<file path="src/rtl/fifo_frame_writer.sv">
// Write-domain frame producer: pushes {SOF_TAG,len} header, payload words and an
// XOR checksum trailer into a FIFO write port while honouring the FIFO full flag.
module fifo_frame_writer #(
    parameter int                            FIFO_WIDTH = 16,
    parameter int                            LEN_W      = 8,
    parameter logic [FIFO_WIDTH-LEN_W-1:0]   SOF_TAG    = 8'hA5,
    parameter int                            CNT_W      = 16
) (
    input  logic                  clk_a,
    input  logic                  rst,
    input  logic                  start,
    input  logic [LEN_W-1:0]      len,
    input  logic [FIFO_WIDTH-1:0] s_data,
    input  logic                  s_valid,
    output logic                  s_ready,
    input  logic                  full,
    output logic                  wen_a,
    output logic [FIFO_WIDTH-1:0] din_a,
    output logic                  busy,
    output logic                  done,
    output logic [CNT_W-1:0]      frame_cnt
);

    typedef enum logic [1:0] {IDLE, HDR, PAY, TRL} state_t;

    state_t                state, state_next;
    logic [LEN_W-1:0]      len_q;
    logic [LEN_W-1:0]      remaining;
    logic [FIFO_WIDTH-1:0] csum;
    logic                  xfer;
    logic                  trl_write;

    assign xfer      = (state == PAY) && s_valid && !full;
    assign trl_write = (state == TRL) && !full;
    assign busy      = (state != IDLE);

    always_comb begin
        state_next = state;
        wen_a      = 1'b0;
        s_ready    = 1'b0;
        din_a      = '0;
        case (state)
            IDLE: begin
                if (start) state_next = HDR;
            end
            HDR: begin
                din_a = {SOF_TAG, len_q};
                wen_a = !full;
                if (!full) state_next = (len_q == '0) ? TRL : PAY;
            end
            PAY: begin
                din_a   = s_data;
                s_ready = !full;
                wen_a   = xfer;
                if (xfer && remaining == LEN_W'(1)) state_next = TRL;
            end
            TRL: begin
                din_a = csum;
                wen_a = !full;
                if (!full) state_next = IDLE;
            end
            default: state_next = IDLE;
        endcase
    end

    always_ff @(posedge clk_a) begin
        if (rst) begin
            state     <= IDLE;
            len_q     <= '0;
            remaining <= '0;
            csum      <= '0;
            frame_cnt <= '0;
            done      <= 1'b0;
        end else begin
            state <= state_next;
            done  <= trl_write;
            if (state == IDLE && start) begin
                len_q     <= len;
                remaining <= len;
                csum      <= '0;
            end
            // remaining only decrements on a real transfer and PAY exits at 1, so it cannot wrap
            if (xfer) begin
                csum      <= csum ^ s_data;
                remaining <= remaining - LEN_W'(1);
            end
            if (trl_write) frame_cnt <= frame_cnt + CNT_W'(1);
        end
    end

endmodule

</file>
<file path="config.mk">
export PLATFORM = asap7
export DESIGN_NAME = fifo_frame_writer
export DESIGN_NICKNAME = d
export VERILOG_FILES = /design/src/rtl/fifo_frame_writer.sv
export SDC_FILE = /design/constraint.sdc
export NUM_CORES = 1
export LEC_CHECK = 0
export BUFFER_PORTS_ARGS = -buffer_cell BUFx2_ASAP7_75t_R
export CAP_MARGIN = 10
export CELL_PAD_IN_SITES_DETAIL_PLACEMENT = 0
export CELL_PAD_IN_SITES_GLOBAL_PLACEMENT = 1
export CORE_MARGIN = 1
export CORE_UTILIZATION = 43
export CORNER = BC
export DETAILED_ROUTE_END_ITERATION = 10
export PLACE_DENSITY_LB_ADDON = 0.1
export SYNTH_ARGS = -nofsm -noshare
export SYNTH_HDL_FRONTEND = slang
export SYNTH_SLANG_ARGS = --single-unit
</file>
<file path="constraint.sdc">
# times in ps, capacitances in fF
create_clock -name clk_a -period 230 [get_ports clk_a]
set_input_delay 34.5 -clock clk_a [delete_from_list [all_inputs] [get_ports clk_a]]
set_output_delay 34.5 -clock clk_a [all_outputs]
set_load 0.5 [all_outputs]
</file>
# --- After elaboration in Yosys (flattened, before gate mapping) ---
# Cells that the tools add are included.
word_totals:
  latchBits: 0
  inputBits: 29
  n_memories: 0
  mem_bits_rw: 0
  ff_bits: 51
  wordCells: 42
  mem_bits_ro: 0
op_classes:
  mul: 0
  n_lt_le_gt_ge: 0
  eq_ne: 8
  n_bitwise: 1
  reduce_logical: 12
  n_div: 0
  shifts: 0
  n_addsub: 2
  n_mux: 13
op_table:
  columns: ["cell", "n"]
  rows:
  - ["16-bit case mux with 3 select lines", 1]
  - ["16-bit 2-to-1 mux", 2]
  - ["16-bit by 1-bit adder with 16-bit output, second input constant", 1]
  - ["8-bit 2-to-1 mux", 2]
  - ["16-bit XOR", 1]
  - ["8-bit by 1-bit equality test with 1-bit output, second input constant", 1]
  - ["8-bit zero test", 1]
  - ["2-bit 2-to-1 mux", 4]
  - ["2-bit case mux with 4 select lines", 1]
  - ["8-bit by 1-bit subtractor with 8-bit output, second input constant", 1]
  - ["2-bit != test, second input constant", 3]
  - ["1-bit logical AND", 5]
  - ["2-bit equality test, second input constant", 2]
  - ["4-bit AND reduction", 1]
  - ["2-bit nonzero test", 2]
  - ["2-bit by 1-bit equality test with 1-bit output, second input constant", 1]
  - ["2-bit zero test", 1]
  - ["1-bit 2-to-1 mux", 2]
  - ["2-bit by 1-bit != test with 1-bit output, second input constant", 1]
  - ["1-bit case mux with 2 select lines", 1]
  - ["2-bit OR reduction", 1]
  - ["1-bit zero test", 1]

# --- Depth between registers and ports, before layout ---
# Gate-level depths: netlist of the first run.
logic_depth:
  ltp_word: 6
  depth_mapped: 7

# --- Worst setup path before layout of the first run ---
# OpenSTA, ideal clock, no wires.
synth_path:
  path_kind: "register to register"
  from: "register state[0]"
  to: "register frame_cnt[9]"
  slack_ps: 11.2
  arrival_time_ps: 203.5
  stages_incl_launch_ff: 8
  t_required_ps: 214.8
  path_cell_list: "DFFHQNx1 BUFx6f OR5x1 OR5x1 BUFx3 OR3x2 OAI21x1 AND3x2"
synth_between:
  elab_chain_len: 2
synth_lines:
  columns: ["item", "line", "text"]
  rows:
  - ["start, declared", "26", "state_t state, state_next;"]
  - ["start signal, assigned", "75", "state <= state_next;"]
  - ["2-bit equality test", "34", "assign trl_write = (state == TRL) && !full;"]
  - ["1-bit logical AND", "34", null]
  - ["end signal, assigned", "87", "if (trl_write) frame_cnt <= frame_cnt + CNT_W'(1);"]
  - ["end, declared", "21", "output logic [CNT_W-1:0] frame_cnt"]
# Every way passes these cells.
# A chain may end at the register's enable or synchronous reset.

# --- Worst setup path after layout of the first run ---
layout_path:
  from: "register state[0]"
  to: "output port din_a[12]"
layout_between:
  elab_chain_len: 2
  elab_cells_between_ends: 4
  classes_between: "eq/ne (3); mux (1)"
layout_lines:
  columns: ["item", "line", "text"]
  rows:
  - ["2-bit equality test / 2-bit by 1-bit equality test with 1-bit output (equally long branches)", "42", "case (state)"]
  - ["16-bit case mux with 3 select lines (*)", "42", null]
  - ["end, declared", "18", "output logic [FIFO_WIDTH-1:0] din_a,"]
# Mark *: on every way between the ends. The rest lies on a longest branch, timed or not.

==> results.py, run 1 <==
metrics = {
    "setup_path": {
        "cp.required_ps": 196,
        "cp_max_fo": 13,
        "path_delay_family": "buffers and inverters",
        "crit_chain": "BUFx10 -> INVx1 -> BUFx4f -> NAND2x1 -> OA211x2 -> BUFx2",
        "max_stage_delay_ps": 48,
        "startpoint_type": "flip-flop",
        "worst-path-buf-inv": 4,
        "crit_type": "reg -> out",
        "arrival_ps": 189,
        "cp-end-kind": "output pin",
        "critPathSlowestCell": "DFFHQNx1",
    },
    "drt": {
        "vias_per_cell": 6.65,
        "drc": 0,
        "wl_per_cell_um": 1.78,
        "vias": 3018,
        "first_pass_iters": 4,
        "antenna_left": 0,
        "wl_um": 810,
        "drt-initial-drc-count": 94,
    },
    "global_route": {
        "grt-ovfl-total": 0,
        "grt_pass1_vias": 2902,
        "grt_first_pass_wirelength_um": 1330,
        "grt.total_usage_pct": 7.49,
        "grt_max_degree": 31,
    },
    "job": {
        "maxCapViolCount": 0,
    },
    "final_layout": {
        "drive_above_1_share_pct": 41.7,
        "n_antenna_cell": 0,
        "nets": 413,
        "syn_to_final_growth_pct": 19.7,
        "fillers": 532,
    },
    "yosys": {
        "yosys_warnings": 1,
        "avgSynthCellArea_um2": 0.125,
        "yosysSeqAreaShare_pct": 37.7,
        "synth.distinct_cells": 26,
        "ys_ff_latch": 51,
        "synthesis.nets": 345,
        "synth_area_um2": 39.4,
        "synthCells": 316,
    },
    "power_and_ir_drop": {
        "peakVddDrop_mv": 4.39,
        "leakagePower_nw": 30.3,
        "p_per_area_mw_per_mm2": 14700,
    },
    "floorplan": {
        "core_um2": 89.8,
        "die_area_um2": 134,
        "start_util_pct": 43.9,
        "rows": 35,
        "dieWidth_um": 11.6,
        "ios": 65,
        "die_h_um": 11.6,
    },
    "cts": {
        "cts.sinks": 51,
        "clockBufferDepth": 2,
        "numCtsBuffers": 5,
        "cts-htree-levels": 2,
        "clkTransAtPathRegs_ps": 33,
        "cts-root-buf": "BUFx2",
        "cts_tree": "done",
        "insertion_delay_ps": 42,
    },
    "sta": {
        "setup_violations": 0,
        "skew_ps": 3.49,
        "setup_tns_ps": 0,
        "fin_hold_ws_ps": 5.91,
        "maxSlewViolCount": 0,
        "fmaxAchievable_ghz": 4.46,
        "worstMarginPinSlew_ps": 89.9,
        "max_slew_margin_pct": 71.9,
        "fin_crit_ps": 224,
        "hold_viol_final": 0,
        "grt_setup_unrepaired": "no",
        "fin_crit_sh_pct": 97.4,
    },
    "placement": {
        "port_buffers": 64,
        "dp_hpwl_um": 583,
        "globalplace.congestion": 0.522,
    },
    "hold_path": {
        "hold_class": "in -> reg",
    },
    "run_status": {
        "status": "finished clean",
    },
}
metrics by stage:
stage | setup WS [ps] | cell area [um2] | total power [mW] | utilization (%) | instances
finish | 6.01 | 47.2 | 0.694 | 52.6 | 454
global route | 0.707 | 47.2 | 0.715 | 52.6 | 454
CTS | 4.83 | 47.2 | 0.698 | 52.5 | 454
detailed placement | 12.5 | 45.5 | 0.521 | 50.7 | 440
global placement | 13.2 | 45.5 | 0.521 | 50.7 | 440
floorplan | 11.2 | 39.4 | 0.483 | - | 316
layout by cell type, fill, tap and decap left out, types with 2 or more instances in the layout:
master,count
NOR2x1,11
XNOR2x2,3
BUFx3,12
AND3x1,33
BUFx4f,2
OR4x1,3
INVx1,28
OA211x2,21
AND3x2,2
AND2x2,6
OR3x1,10
BUFx2,69
AO32x1,5
AO21x1,13
AND4x1,6
NAND2x1,30
OR2x2,7
XNOR2x1,2
BUFx6f,4
OAI21x1,3
OA21x2,28
AOI21x1,27
DFFHQNx1,51
kinds of logic after synthesis:
kind of cell | share of synthesized area, %
xor+xnor | 2.11
compound gates | 27.5
flops | 37.7
simple gates | 25.2
buf+inv | 7.43
power by group:
group	internal, mW	total [mW]	switching [mW]
logic	0.0817	0.157	0.0755
clock network	0.0698	0.176	0.106
registers	0.349	0.361	0.0121
worst reg2reg max path, delay by kind of cell (launching register included):
family                 cells  stage delay (ps)
AND/OR/NAND/NOR            5              148
buffers and inverters      1               18
flip-flops                 1               48
final timing paths:
check | slack, ps | from | depth (start not counted) | end
max | 6 | state[0]$_SDFFE_PP0P_ | 6 | din_a[12]
min | 6 | rst | 2 | len_q[0]$_SDFFE_PP0P_
max reg2reg | 8 | state[0]$_SDFFE_PP0P_ | 6 | frame_cnt[14]$_SDFFE_PP0P_
min reg2reg | 41 | frame_cnt[11]$_SDFFE_PP0P_ | 1 | frame_cnt[11]$_SDFFE_PP0P_
state kept, by name (all words and copies together), names as in the netlist:
name,count
csum,16
remaining,8
frame_cnt,16
done,1
len_q,8
state,2
area by class of cell:
cell class              instances  area, um2  share of cell area, %
repair buffers                 83       6.72                   14.2
clock buffers                   7      0.714                   1.51
multi-input cells             215       21.6                   45.8
well taps                      70       2.04                   4.32
flip-flops and latches         51       14.9                   31.5
inverters                      28       1.22                   2.59
Yosys cell counts:
library cell  count  area [um2]
BUFx3             2       0.175
OR4x1             3       0.306
BUFx6f            1       0.146
XNOR2x2           3       0.481
AO21x1           13        1.14
OR2x2             7       0.612
BUFx2            19        1.39
OR3x2             1       0.102
OA21x2           28        2.86
AND4x1            6       0.612
NAND2x1          30        2.62
AOI211x1          1       0.175
AO32x1            5       0.583
XNOR2x1           2       0.350
NOR2x1           11       0.962
INVx1            28        1.22
OA22x2            1       0.146
OAI21x1           3       0.350
AOI21x1          27        3.15
AND2x2            6       0.525
DFFHQNx1         51        14.9
OR5x1             2       0.233
OR3x1            10       0.875
AND3x1           33        2.89
AND3x2            2       0.204
OA211x2          21        2.45
what timing repair did:
action                                 in CTS  in global routing
setup buffers                               6                  0
gates cloned                                1                  0
gates resized for setup                    11                  1
hold buffers                                0                  0
endpoints found under the hold margin       0                  0
setup endpoints to repair                  18                  2
routing by layer:
layer  global-route usage, %  wire, um  vias to the layer above
M7                         0         0                        -
M6                         0         0                        0
M5                      2.62        35                        0
M4                      2.44        58                       41
M3                      14.2       383                      141
M2                      17.5       332                     1604
M1                         -         -                     1232
(Power assumes the default switching activity.)
==> inputs of run 2 (changes only) <==
CORE_ASPECT_RATIO = 1.25   (was not set)
==> run 2 against run 1 <==
Clock-buffer cell count did not move; die area rose by 0.18%; flip-flop and latch count did not move; combinational power barely moved; critical path type unchanged; critical endpoint is now din_a[2].
==> results.py, run 2 (synthesized netlist as in run 1, its figures left out) <==
metrics = {
    "sta": {
        "fin_crit_ps": 224,
        "hold_viol_final": 0,
        "setup_tns_ps": 0,
        "fmaxAchievable_ghz": 4.47,
        "grt_setup_unrepaired": "yes",
        "fin_hold_ws_ps": 2.17,
        "worstMarginPinSlew_ps": 87.0,
        "maxSlewViolCount": 0,
        "fin_crit_sh_pct": 97.2,
        "setup_violations": 0,
        "max_slew_margin_pct": 72.8,
        "skew_ps": 5.79,
        "fin_ws_ps": 6.35,
    },
    "cts": {
        "cts-root-buf": "BUFx2",
        "clkTransAtPathRegs_ps": 40,
        "cts-htree-levels": 2,
        "cts_tree": "done",
        "clockBufferDepth": 2,
        "ctsHoldBuffers": 0,
        "cts.sinks": 51,
        "insertion_delay_ps": 46,
        "numCtsBuffers": 5,
    },
    "final_layout": {
        "n_antenna_cell": 0,
        "stdcell_count": 464,
        "final_cell_mix": "BUFx2 (69), DFFHQNx1 (51), AND3x1 (33), NAND2x1 (30)",
        "final_core_util_pct": 53.7,
        "syn_to_final_growth_pct": 22.3,
        "nets": 414,
        "drive_above_1_share_pct": 42.2,
        "fillers": 559,
        "top_regs": "csum: 16 flops, frame_cnt: 16 flops",
        "layout_commonest_cell": "BUFx2",
    },
    "floorplan": {
        "rows": 39,
        "die_area_um2": 134,
        "ios": 65,
        "die_h_um": 12.7,
        "dieWidth_um": 10.6,
        "core_um2": 89.8,
        "start_util_pct": 43.9,
    },
    "placement": {
        "globalplace.congestion": 0.532,
        "pre_cts_slack_ps": 11.2,
        "dp_hpwl_um": 590,
        "port_buffers": 64,
        "dp.cells": 448,
    },
    "drt": {
        "wl_m2_um": 313,
        "top_layer": "M5",
        "first_pass_iters": 3,
        "drt-initial-drc-count": 74,
        "wl_m4_um": 51,
        "drc": 0,
        "wl_per_cell_um": 1.71,
        "vias": 2981,
        "wl_um": 792,
        "vias_per_cell": 6.42,
        "dr_wl_m3_um": 392,
        "antenna_left": 0,
    },
    "power_and_ir_drop": {
        "peakVddDrop_mv": 5.52,
        "p_per_area_mw_per_mm2": 16500,
        "leakagePower_nw": 31.1,
    },
    "setup_path": {
        "crit_path_start": "state[1]$_SDFFE_PP0P_",
        "ff2ff_setup_slack_ps": 10,
        "crit_type": "reg -> out",
        "endpoint": "din_a[2]",
        "cp.required_ps": 196,
        "worstReg2RegStart": "state[0]$_SDFFE_PP0P_",
        "r2r-end": "frame_cnt[14]$_SDFFE_PP0P_",
        "cp_max_fo": 19,
        "arrival_ps": 189,
        "cp-end-kind": "output pin",
        "startpoint_type": "flip-flop",
        "worst_r2r_path_depth": 6,
    },
    "hold_path": {
        "hold_class": "in -> reg",
        "min_from": "rst",
    },
    "global_route": {
        "grt_max_degree": 25,
        "grt_pass1_vias": 2842,
        "grt.total_usage_pct": 7.20,
        "grt-ovfl-total": 0,
        "grt_first_pass_wirelength_um": 1280,
    },
    "run_status": {
        "status": "finished clean",
    },
    "job": {
        "maxCapViolCount": 0,
    },
}
run 2: changes by cell type in the layout (fill, tap and decap cells not counted):
| cell | delta |
|---|---|
| BUFx6f | +1 |
| BUFx3 | +1 |
| AND4x1 | -1 |
| BUFx12 | -1 |
| BUFx4f | -2 |
| AND4x2 | +1 |
| BUFx24 | +2 |
| INVx6 | +1 |
run 2: final cells by class:
| class | instances | area (um2) | share of cell area (%) |
|---|---|---|---|
| timing repair buffer | 84 | 6.84 | 14.2 |
| tap | 78 | 2.27 | 4.72 |
| clock buffer | 7 | 1.24 | 2.57 |
| clock inverter | 1 | 0.117 | 0.242 |
| multi-input combinational | 215 | 21.7 | 44.9 |
| sequential | 51 | 14.9 | 30.8 |
| inverter | 28 | 1.22 | 2.54 |
run 2: what timing repair did:
| action | in CTS | in global routing |
|---|---|---|
| pin swaps | 0 | 0 |
| setup buffers | 4 | 3 |
| gates cloned | 1 | 0 |
| resized for setup | 9 | 1 |
| endpoints found under the setup margin | 18 | 3 |
run 2: how the worst min path moves through the flow:
| stage | end | slack [ps] | cells past startpoint |
|---|---|---|---|
| CTS | remaining[0]$_SDFFE_PP0P_ | 1 | 2 |
| finish | remaining[0]$_SDFFE_PP0P_ | 2 | 2 |
| detailed placement | frame_cnt[11]$_SDFFE_PP0P_ | 39 | 1 |
| floorplan | frame_cnt[11]$_SDFFE_PP0P_ | 37 | 1 |
| global route | remaining[6]$_SDFFE_PP0P_ | 0.3 | 2 |
| global placement | frame_cnt[11]$_SDFFE_PP0P_ | 39 | 1 |
run 2: critical path: stages (launching register included):
cell	delay (ps)
DFFHQNx1	48
BUFx6f	15
INVx1	8
BUFx6f	18
OA211x2	31
NOR2x1	9
BUFx2	13
run 2: stage by stage:
step / instance area, um2 / total power, mW
2_1_floorplan: 39.4 / 0.483
3_3_place_gp: 45.8 / 0.522
3_5_place_dp: 45.8 / 0.522
4_1_cts: 47.9 / 0.794
5_1_grt: 48.2 / 0.815
6_report: 48.2 / 0.794
run 2: report_power, final:
part / internal (mW) / switching (mW) / total, mW
Sequential: 0.349 / 0.0121 / 0.362
Combinational: 0.0825 / 0.0749 / 0.157
Clock: 0.151 / 0.124 / 0.275
Total: 0.583 / 0.211 / 0.794
run 2: metal layers:
| layer | up-vias | global-route usage (%) |
|---|---|---|
| M6 | 0 | 0 |
| M2 | 1572 | 16.0 |
| M7 | - | 0 |
| M5 | 0 | 2.37 |
| M1 | 1233 | - |
| M3 | 132 | 14.7 |
| M4 | 44 | 1.97 |
==> inputs of run 3 (changes only) <==
CORE_UTILIZATION = 46   (was 43)
clock period = 270 ps   (was 230 ps; I/O delays follow)
==> run 3 against run 2 <==
Sequential share of layout area increased by 1.3 points; critical path type unchanged; critical path depth decreased by 1; sequential power decreased by 15%; highest routed layer unchanged; design area decreased by 4.0%; power decreased by 21%.
==> results.py, run 3 (synthesized netlist as in run 1, its figures left out) <==
metrics = {
    "run_status": {
        "status": "finished clean",
    },
    "final_layout": {
        "layout_commonest_cell": "BUFx2",
        "stdcell_count": 448,
        "top_regs": "csum: 16 flops, frame_cnt: 16 flops",
        "syn_to_final_growth_pct": 17.4,
        "drive_above_1_share_pct": 39.5,
        "fillers": 517,
        "n_antenna_cell": 0,
        "seq_area_um2": 14.9,
        "nets": 400,
        "multiInputGateArea_um2": 21.6,
        "final_cell_mix": "BUFx2 (70), DFFHQNx1 (51), AND3x1 (33), NAND2x1 (30)",
    },
    "cts": {
        "cts_tree": "done",
        "clockBufferDepth": 2,
        "cts_resized": 0,
        "clkTransAtPathRegs_ps": 34,
        "numCtsBuffers": 5,
        "ctsHoldBuffers": 0,
        "cts_setup_buffers": 0,
        "cts.sinks": 51,
        "insertion_delay_ps": 42,
        "cts-htree-levels": 2,
        "cts-root-buf": "BUFx2",
    },
    "job": {
        "maxCapViolCount": 0,
    },
    "setup_path": {
        "worstReg2RegStart": "state[0]$_SDFFE_PP0P_",
        "ff2ff_setup_slack_ps": 33,
        "cp.required_ps": 230,
        "startpoint_type": "flip-flop",
        "arrival_ps": 214,
        "cp_max_fo": 15,
        "cp-end-kind": "output pin",
        "r2r-end": "frame_cnt[14]$_SDFFE_PP0P_",
        "crit_type": "reg -> out",
        "worst_r2r_path_depth": 5,
    },
    "sta": {
        "fin_hold_ws_ps": 7.96,
        "fin_crit_sh_pct": 94.4,
        "maxSlewViolCount": 0,
        "fmaxAchievable_ghz": 3.92,
        "grt_setup_unrepaired": "no",
        "worstMarginPinSlew_ps": 134,
        "setup_violations": 0,
        "fin_ws_ps": 15.0,
        "max_slew_margin_pct": 58.2,
        "skew_ps": 3.52,
        "fin_crit_ps": 255,
        "setup_tns_ps": 0,
        "hold_viol_final": 0,
    },
    "drt": {
        "wl_um": 751,
        "antenna_left": 0,
        "vias": 2909,
        "first_pass_iters": 2,
        "drt-initial-drc-count": 23,
        "vias_per_cell": 6.49,
        "wl_per_cell_um": 1.68,
        "drc": 0,
    },
    "hold_path": {
        "min_path_cells": 2,
        "hold_path_end": "remaining[6]$_SDFFE_PP0P_",
        "hold_class": "in -> reg",
        "min_from": "rst",
    },
    "global_route": {
        "grt.total_usage_pct": 7.36,
        "grt_pass1_vias": 2701,
        "grt_max_degree": 31,
        "grt_first_pass_wirelength_um": 1230,
        "grt-ovfl-total": 0,
    },
    "floorplan": {
        "dieWidth_um": 10.3,
        "die_h_um": 12.4,
        "rows": 38,
        "ios": 65,
        "die_area_um2": 127,
        "start_util_pct": 46.8,
        "core_um2": 84.2,
    },
    "placement": {
        "globalplace.congestion": 0.521,
        "dp.cells": 440,
        "port_buffers": 64,
        "pre_cts_slack_ps": 30.4,
        "dp_hpwl_um": 562,
    },
    "power_and_ir_drop": {
        "peakVddDrop_mv": 4.07,
        "p_per_area_mw_per_mm2": 13600,
        "leakagePower_nw": 28.7,
        "finalPower_mw": 0.630,
    },
}
==> run 3: cell count changes in the layout (fill, tap and decap cells not counted), sizes merged <==
cell,change
BUF,-13
INV,-1
==> run 3: worst max path at each step <==
| stage | from | endpoint | depth (start not counted) |
|---|---|---|---|
| after floorplan | state[0]$_SDFFE_PP0P_ | frame_cnt[9]$_SDFFE_PP0P_ | 7 |
| after global placement | full | frame_cnt[9]$_SDFFE_PP0P_ | 6 |
| after detailed placement | full | frame_cnt[14]$_SDFFE_PP0P_ | 6 |
| after CTS | state[1]$_SDFFE_PP0P_ | wen_a | 5 |
| after global routing | state[1]$_SDFFE_PP0P_ | wen_a | 5 |
| final | state[1]$_SDFFE_PP0P_ | wen_a | 5 |
==> run 3: area by class of cell <==
cell class | count | share of cell area [%]
Timing Repair Buffer | 70 | 11.3
Tap cell | 76 | 4.79
Inverter | 28 | 2.65
Clock buffer | 8 | 2.39
Sequential cell | 51 | 32.1
Multi-Input combinational cell | 215 | 46.7
==> run 3: metrics by stage <==
step	cell area (um2)	util, %
after floorplan	39.4	-
after global placement	45.2	53.7
after detailed placement	45.2	53.7
after CTS	46.3	55.0
after global routing	46.3	55.0
final	46.3	55.0
==> run 3: layer usage <==
layer  GRT usage [%]  routed length, um  share of wire [%]  vias up
M7                 0                  0                  0        -
M6                 0                  0                  0        0
M5              2.85                 34                4.5        0
M4              2.72                 57                7.6       39
M3              14.5                355                 47      131
M2              16.0                305                 41     1534
M1                 -                  -                  -     1205
==> run 3: power breakdown <==
part	internal, mW	leakage, nW	switching [mW]
sequential	0.297	8.36	0.0110
clock	0.105	0.946	0.0945
combinational	0.0615	19.4	0.0604
==> run 3: worst max-delay path, stage by stage, from the launching register on <==
cell	delay (ps)
DFFHQNx1	43
BUFx3	24
INVx1	13
AND4x1	56
AO21x1	21
BUFx2	13
